`config.mk`:
```
export PLATFORM = asap7
export DESIGN_NAME = pipe_front_regs
export DESIGN_NICKNAME = d
export VERILOG_FILES = /design/src/rtl/pipe_front_regs.sv
export SDC_FILE = /design/constraint.sdc
export NUM_CORES = 1
export LEC_CHECK = 0
export BUFFER_PORTS_ARGS = -buffer_cell BUFx2_ASAP7_75t_R
export CORE_UTILIZATION = 25
export CORNER = TC
export DETAILED_ROUTE_END_ITERATION = 7
export PLACE_DENSITY_LB_ADDON = 0.05
export SETUP_SLACK_MARGIN = 30.0
export SLEW_MARGIN = 15
export SYNTH_ARGS = -nofsm -noshare
export SYNTH_HDL_FRONTEND = slang
export SYNTH_SLANG_ARGS = --single-unit
export TNS_END_PERCENT = 5
```
`constraint.sdc`:
```
# times in ps, capacitances in fF
create_clock -name clk -period 320 [get_ports clk]
set_clock_uncertainty 15 [all_clocks]
set_input_delay 32 -clock clk [delete_from_list [all_inputs] [get_ports clk]]
set_output_delay 32 -clock clk [all_outputs]
set_load 2 [all_outputs]
```
`src/rtl/pipe_front_regs.sv`:
```
// Front-end pipeline registers: fetch PC, IF/ID and ID/EX, with stall/flush/redirect handling.
// Optional macro PIPE_PERF_CNT_EN adds saturating stall and bubble counters.
module pipe_front_regs #(
  parameter logic [31:0] RESET_PC = 32'h0000_0000,
  parameter int          CTRL_W   = 10
) (
  input  logic              clk,
  input  logic              reset,
  input  logic              StallF,
  input  logic              StallD,
  input  logic              FlushE,
  input  logic              PCSrcD,
  input  logic              JumpD,
  input  logic [31:0]       PCBranchD,
  input  logic [31:0]       PCJumpD,
  input  logic [31:0]       InstrF,
  output logic [31:0]       PCF,
  output logic [31:0]       InstrD,
  output logic [31:0]       PCPlus4D,
  output logic              ValidD,
  input  logic [CTRL_W-1:0] CtrlD,
  input  logic [31:0]       RD1D,
  input  logic [31:0]       RD2D,
  input  logic [31:0]       SignImmD,
  input  logic [4:0]        RsD,
  input  logic [4:0]        RtD,
  input  logic [4:0]        RdD,
  output logic [CTRL_W-1:0] CtrlE,
  output logic [31:0]       RD1E,
  output logic [31:0]       RD2E,
  output logic [31:0]       SignImmE,
  output logic [4:0]        RsE,
  output logic [4:0]        RtE,
  output logic [4:0]        RdE,
  output logic              ValidE
`ifdef PIPE_PERF_CNT_EN
  ,
  output logic [31:0]       StallCnt,
  output logic [31:0]       BubbleCnt
`endif
);

  function automatic logic [31:0] pcInc(input logic [31:0] pc);
    return pc + 32'd4;
  endfunction

  function automatic logic [31:0] satInc(input logic [31:0] cnt);
    return (cnt == 32'hFFFF_FFFF) ? cnt : cnt + 32'd1;
  endfunction

  logic [31:0]       pcF_p0;
  logic [31:0]       instrD_p1;
  logic [31:0]       pcPlus4D_p1;
  logic              vld_p1;
  logic [CTRL_W-1:0] ctrlE_p2;
  logic [31:0]       rd1E_p2;
  logic [31:0]       rd2E_p2;
  logic [31:0]       signImmE_p2;
  logic [4:0]        rsE_p2;
  logic [4:0]        rtE_p2;
  logic [4:0]        rdE_p2;
  logic              vld_p2;

  logic redirectD;
  assign redirectD = PCSrcD | JumpD;

  // Fetch stage: PC register
  always_ff @(posedge clk) begin
    if (reset) begin
      pcF_p0 <= RESET_PC;
    end else if (!StallF) begin
      pcF_p0 <= JumpD ? PCJumpD : (PCSrcD ? PCBranchD : pcInc(pcF_p0));
    end
  end

  // IF/ID boundary: a stall outranks the squash so a stalled branch is not lost
  always_ff @(posedge clk) begin
    if (reset) begin
      instrD_p1   <= '0;
      pcPlus4D_p1 <= '0;
      vld_p1      <= 1'b0;
    end else if (StallD) begin
      instrD_p1   <= instrD_p1;
      pcPlus4D_p1 <= pcPlus4D_p1;
      vld_p1      <= vld_p1;
    end else if (redirectD) begin
      instrD_p1   <= '0;
      pcPlus4D_p1 <= '0;
      vld_p1      <= 1'b0;
    end else begin
      instrD_p1   <= InstrF;
      pcPlus4D_p1 <= pcInc(pcF_p0);
      vld_p1      <= 1'b1;
    end
  end

  // ID/EX boundary: flush inserts an all-zero bubble
  always_ff @(posedge clk) begin
    if (reset || FlushE) begin
      ctrlE_p2    <= '0;
      rd1E_p2     <= '0;
      rd2E_p2     <= '0;
      signImmE_p2 <= '0;
      rsE_p2      <= '0;
      rtE_p2      <= '0;
      rdE_p2      <= '0;
      vld_p2      <= 1'b0;
    end else begin
      ctrlE_p2    <= CtrlD;
      rd1E_p2     <= RD1D;
      rd2E_p2     <= RD2D;
      signImmE_p2 <= SignImmD;
      rsE_p2      <= RsD;
      rtE_p2      <= RtD;
      rdE_p2      <= RdD;
      vld_p2      <= vld_p1;
    end
  end

  assign PCF      = pcF_p0;
  assign InstrD   = instrD_p1;
  assign PCPlus4D = pcPlus4D_p1;
  assign ValidD   = vld_p1;
  assign CtrlE    = ctrlE_p2;
  assign RD1E     = rd1E_p2;
  assign RD2E     = rd2E_p2;
  assign SignImmE = signImmE_p2;
  assign RsE      = rsE_p2;
  assign RtE      = rtE_p2;
  assign RdE      = rdE_p2;
  assign ValidE   = vld_p2;

`ifdef PIPE_PERF_CNT_EN
  logic squashD;
  logic bubbleEv;
  assign squashD  = !StallD && redirectD;
  // A flush and a squash in the same cycle are one bubble event
  assign bubbleEv = FlushE | squashD;

  always_ff @(posedge clk) begin
    if (reset) begin
      StallCnt  <= '0;
      BubbleCnt <= '0;
    end else begin
      if (StallD)   StallCnt  <= satInc(StallCnt);
      if (bubbleEv) BubbleCnt <= satInc(BubbleCnt);
    end
  end
`endif

endmodule
```
==> out/results.txt, run 1 <==
DR vias/cell: 5.84
RSZ-0062 raised after global routing: yes
final RePlAce weighted congestion: 0.572
maximum clock rate: 3270 MHz
Area contributors post-synth: DFFHQNx1 49%, AND2x2 12%, INVx1 7.8%
max incr delay on CP: 64 ps
CTS sink count: 219
CP startpoint kind: flip-flop
total CTS buffers: 15
post-DR wirelength/cell: 2.10 um
commonest non-fill, non-tap cell in the layout: BUFx2
worst min path class: in2reg
DR WL M3: 2000 um
Crit Path Category: reg2reg
CTS tree: built
Reg power frac: 44.6%
final WL: 4570 um
PwrDens: 9100 nW/um^2
Row Count: 83
sequential area share after synthesis: 49.4%
WHS Path Cells: 5
reg2reg setup slack: 14 ps
Hold EP: PCF[31]
largest net degree at the start of global routing: 123
clock share of power: 36.9%
H-Tree Depth: 1
worst r2r path cells: 5
M2 WL: 1850 um
nature of the critical path endpoint: flip-flop
first-pass GRT wire length: 6510 um
DR DRC count: 0
reg-to-reg startpoint: PCF[20]
vias in the first global route: 11300
mean area per synthesized cell: 0.127 um^2
synth unique cells: 33
post-route clock period utilization: 95.6%
final setup margin: 14.1 ps
CP arrival: 367 ps
Fin. Hold Viols: 0
drt pass-1 iters: 6
Initial Util: 25.4%
post-synthesis register bit count: 219
Detailed Place HPWL: 3270 um
worst path required time: 381 ps
clk root buf: BUFx8
min-delay src: PCJumpD[31]
crit path buf inv count: 0
ys async rst share: 0%
DRT iter0 DRCs: 180
clock buffer depth: 3
cell internal pwr: 1450 uW
Net Sw Power: 478 uW
switching part of the total: 24.8%
clock-pin slew on the worst setup and hold paths: 20 ps
Synth top area share: 49.4%
slowest CP cell: DFFHQNx1
ys flop type: DFFHQNx1
worst setup path start: PCF[20]
CP Max Fanout: 4
Worst VDD drop: 4010 uV
IO Pins: 443
yosys warns: 1
Worst-Skew Late Latency: 84 ps
Slew @ Worst Pin: 210 ps
ant diodes: 0
RR Endpoint: PCF[28]
M4 wire length: 476 um
power consumption: 1930 uW
CP top delay family: simple AND/OR/NAND/NOR gates
Post-Syn Area: 129 um^2
die height: 24.7 um
setup violators final: 0
Final Critical Period: 306 ps
cell taking the most area after synthesis: DFFHQNx1
Post-DRT Antenna Nets: 0
Place WS: 6.26 ps
ratio of cells with drive above 1 in the final layout: 63.7%
port bufs: 442
crit path cell chain: OR4x1 > OR4x1 > OR5x1 > OA211x2 > OA211x2
most frequent cells in the layout: 972 x BUFx2, 231 x INVx1, 219 x DFFHQNx1
core footprint: 508 um^2
relative slew slack: 34.3%
status: finished, final reports clean
Layout area overhead: 64.0%
Max Transition Viols Final: 0
routed via count: 12700
Overflow after GRT: 0
setup TNS: 0 ps
Max Cap Viol: 0
Leakage: 0.206 uW
NumNets Final: 2222
post-synthesis net count: 1241
gr usage total: 8.49%
combinational share of power: 18.5%
DIE WIDTH: 24.7 um
Die ar.: 612 um^2
Mapped Cells: 1017
==> how the worst max path moves through the flow <==
stage	endpoint	slack [ps]	depth (start not counted)
after global placement	PCF[28]	5	5
after global routing	PCF[28]	9	5
after detailed placement	PCF[28]	6	5
after floorplan	PCF[31]	-6	9
after CTS	PCF[31]	17	5
final	PCF[28]	14	5
==> area by class of cell <==
| class | count | area, um^2 |
|---|---|---|
| fill | 2686 | 296 |
| timing repair buffer | 1029 | 76.3 |
| sequential | 219 | 63.9 |
| multi-input combinational | 501 | 50.1 |
| inverter | 232 | 10.2 |
| clock buffer | 22 | 5.96 |
| tap | 166 | 4.84 |
| clock inverter | 3 | 0.787 |
==> registers in the layout, summed over array words and instances, names as in the netlist <==
| register | flops |
|---|---|
| InstrD | 32 |
| PCF | 32 |
| PCPlus4D | 32 |
| RD1E | 32 |
| RD2E | 32 |
| SignImmE | 32 |
| CtrlE | 10 |
| RdE | 5 |
| RsE | 5 |
| RtE | 5 |
| ValidD | 1 |
| ValidE | 1 |
==> power by group through the flow <==
stage	registers (uW)	clock network [uW]	logic [uW]
floorplan	887	0	140
global placement	886	0	253
detailed placement	886	0	252
CTS	861	728	317
global route	859	753	377
finish	860	712	358
==> cell families after synthesis <==
logic type,Yosys count,share of synthesized area (%)
AOI/OAI and AO/OA,176,16.0
DFF,219,49.4
buffers and inverters,297,11.8
xor gates and xnor gates,3,0.372
and+or+nand+nor,322,22.4
==> synthesized netlist by cell type, types with 8 or more instances <==
master and n:
AND3x1 40, INVx1 232, AO32x1 20, NAND2x1 28, AOI221x1 12, BUFx2 56, AOI22x1 9, OA21x2 20
AND2x2 173, OR2x2 9, DFFHQNx1 219, OR3x1 25, OAI21x1 11, AO21x1 57, AOI21x1 8, OR4x1 24
OA211x2 14, NOR2x1 13, AO221x1 17
==> worst reg2reg max path, stage by stage, from the launching register on <==
cell	delay [ps]
DFFHQNx1	64
OR4x1	45
OR4x1	46
OR5x1	56
OA211x2	40
OA211x2	32
==> stage by stage <==
stage	instance area (um^2)	hold WS [ps]	instances	utilization, %
finish	212	0.715	2172	41.7
global route	212	-0.0338	2172	41.7
CTS	197	-49.0	1971	38.8
detailed placement	166	41.0	1611	32.7
global placement	166	40.8	1611	32.7
floorplan	129	24.0	1017	-
==> routing by layer <==
metal / global-route usage (%) / share of wire, %
M6: 0 / 0
M7: 0 / 0
M2: 19.1 / 40
M5: 2.98 / 5.4
M3: 15.7 / 44
M4: 4.01 / 10
==> what timing repair did <==
item / 4_1_cts / 5_1_grt
hold buffers: 330 / 199
pin swaps: 6 / 1
gates resized for setup: 0 / 1
endpoints found under the setup margin: 23 / 35
setup buffers: 5 / 2
endpoints found under the hold margin: 188 / 82
cloned: 0 / 0
(Power assumes the default switching activity.)
==> run 2, diff against run 1 <==
REMOVE_ABC_BUFFERS = 1   (was not set)
==> run 2 against run 1 <==
Worst setup slack improved by 3.4 ps; combinational power is 5% higher; clock power fell by 7.0%; critical endpoint is now PCF[31]; largest cell class unchanged; largest power group unchanged.
==> out/results.txt, run 2 (synthesis gave the netlist of run 1 again) <==
status: finished, final reports clean
DR DRC count: 0
worst path required time: 373 ps
Hold EP: PCF[4]
CTS tree: built
RR Endpoint: PCF[31]
Crit Path Category: reg2reg
Layout Cells excl Fill: 2250
Leakage: 0.210 uW
vias in the first global route: 11500
worst r2r path cells: 5
Max Transition Viols Final: 0
CP arrival: 356 ps
clock buffer depth: 3
port bufs: 442
Post-DRT Antenna Nets: 0
placed instance count: 1613
first-pass GRT wire length: 6530 um
CP startpoint kind: flip-flop
DRT iter0 DRCs: 179
gr usage total: 8.62%
cell internal pwr: 1430 uW
Overflow after GRT: 0
commonest non-fill, non-tap cell in the layout: BUFx2
placed instance area: 166 um^2
WHS Path Cells: 3
setup violators final: 0
reg2reg setup slack: 18 ps
CTS sink count: 219
final setup margin: 17.6 ps
total CTS buffers: 15
Fin. Hold Viols: 0
routed via count: 12800
Max Cap Viol: 0
RSZ-0062 raised after global routing: yes
PwrDens: 8760 nW/um^2
final WL: 4670 um
IO Pins: 443
Detailed Place HPWL: 3430 um
CP Max Fanout: 6
clock share of power: 34.9%
DR vias/cell: 5.71
NumNets Final: 2301
clk root buf: BUFx8
ant diodes: 0
relative slew slack: 53.0%
Row Count: 83
Worst VDD drop: 4090 uV
Die ar.: 612 um^2
drt pass-1 iters: 4
worst min path class: in2reg
Reg power frac: 45.4%
Final Critical Period: 302 ps
largest net degree at the start of global routing: 78
Initial Util: 25.4%
reg-to-reg startpoint: PCF[14]
maximum clock rate: 3310 MHz
H-Tree Depth: 1
Worst-Skew Late Latency: 85 ps
nature of the critical path endpoint: flip-flop
ratio of cells with drive above 1 in the final layout: 65.1%
Place WS: 2.31 ps
most frequent cells in the layout: 1053 x BUFx2, 230 x INVx1, 219 x DFFHQNx1
DR WL M3: 2200 um
die height: 24.7 um
post-DR wirelength/cell: 2.08 um
final RePlAce weighted congestion: 0.555
core footprint: 508 um^2
post-route clock period utilization: 94.5%
combinational share of power: 19.8%
final instance area: 217 um^2
Slew @ Worst Pin: 150 ps
Layout area overhead: 67.6%
M2 WL: 1670 um
switching part of the total: 24.8%
DIE WIDTH: 24.7 um
min-delay src: StallF
M4 wire length: 439 um
Fill cells: 2693
Net Sw Power: 470 uW
clock-pin slew on the worst setup and hold paths: 15 ps
run 2: worst max-delay path by stage:
stage | to | startpoint | slack [ps] | depth (start not counted)
2_1_floorplan | CtrlE[0] | reset | -70 | 2
3_3_place_gp | PCPlus4D[20] | PCF[6] | 6 | 6
3_5_place_dp | PCF[20] | PCF[6] | 2 | 6
4_1_cts | PCF[31] | PCF[14] | 18 | 5
5_1_grt | PCF[28] | PCF[6] | 11 | 5
6_report | PCF[31] | PCF[14] | 18 | 5
run 2: layout make-up:
type,count,area (um^2),area share (%)
clock buffer,23,5.57,2.57
clock inverter,1,0.146,0.0673
inverter,232,10.2,4.70
multi-input combinational,501,50.2,23.2
sequential,219,63.9,29.5
tap,166,4.84,2.23
timing repair buffer,1108,81.9,37.8
run 2: critical path, cell delays in order (launching register included):
cell      delay [ps]
DFFHQNx1          64
OR4x1             44
OR4x1             45
OR5x1             70
AO21x1            33
AOI221x1          14
run 2: timing repair:
action | CTS | global route
hold buffers | 330 | 279
pin swaps | 7 | 4
setup endpoints to repair | 32 | 35
gates resized for setup | 2 | 1
setup buffers | 4 | 0
hold endpoints to repair | 186 | 145
run 2: through the flow:
step	util, %	total power (uW)	hold slack (ps)	TNS [ps]
after floorplan	-	1010	11.7	-8702
after global placement	32.7	1140	40.8	0
after detailed placement	32.7	1140	41.0	0
after CTS	38.6	1860	-51.1	0
after global routing	42.6	1950	-2.94	0
final	42.6	1900	0.688	0
run 2: layer usage:
metal,share of wire (%),vias to the layer above,track usage [%]
M7,0,-,0
M5,7.7,2,4.14
M6,0,2,0
M4,9.4,305,3.36
M3,47,730,17.5
M2,36,6479,17.3
M1,-,5322,-
run 2: power by group through the flow:
stage               registers [uW]  clock network [uW]  logic (uW)
floorplan                      889                   0         121
global placement               886                   0         254
detailed placement             886                   0         253
CTS                            861                 678         318
global route                   859                 700         395
finish                         861                 662         375
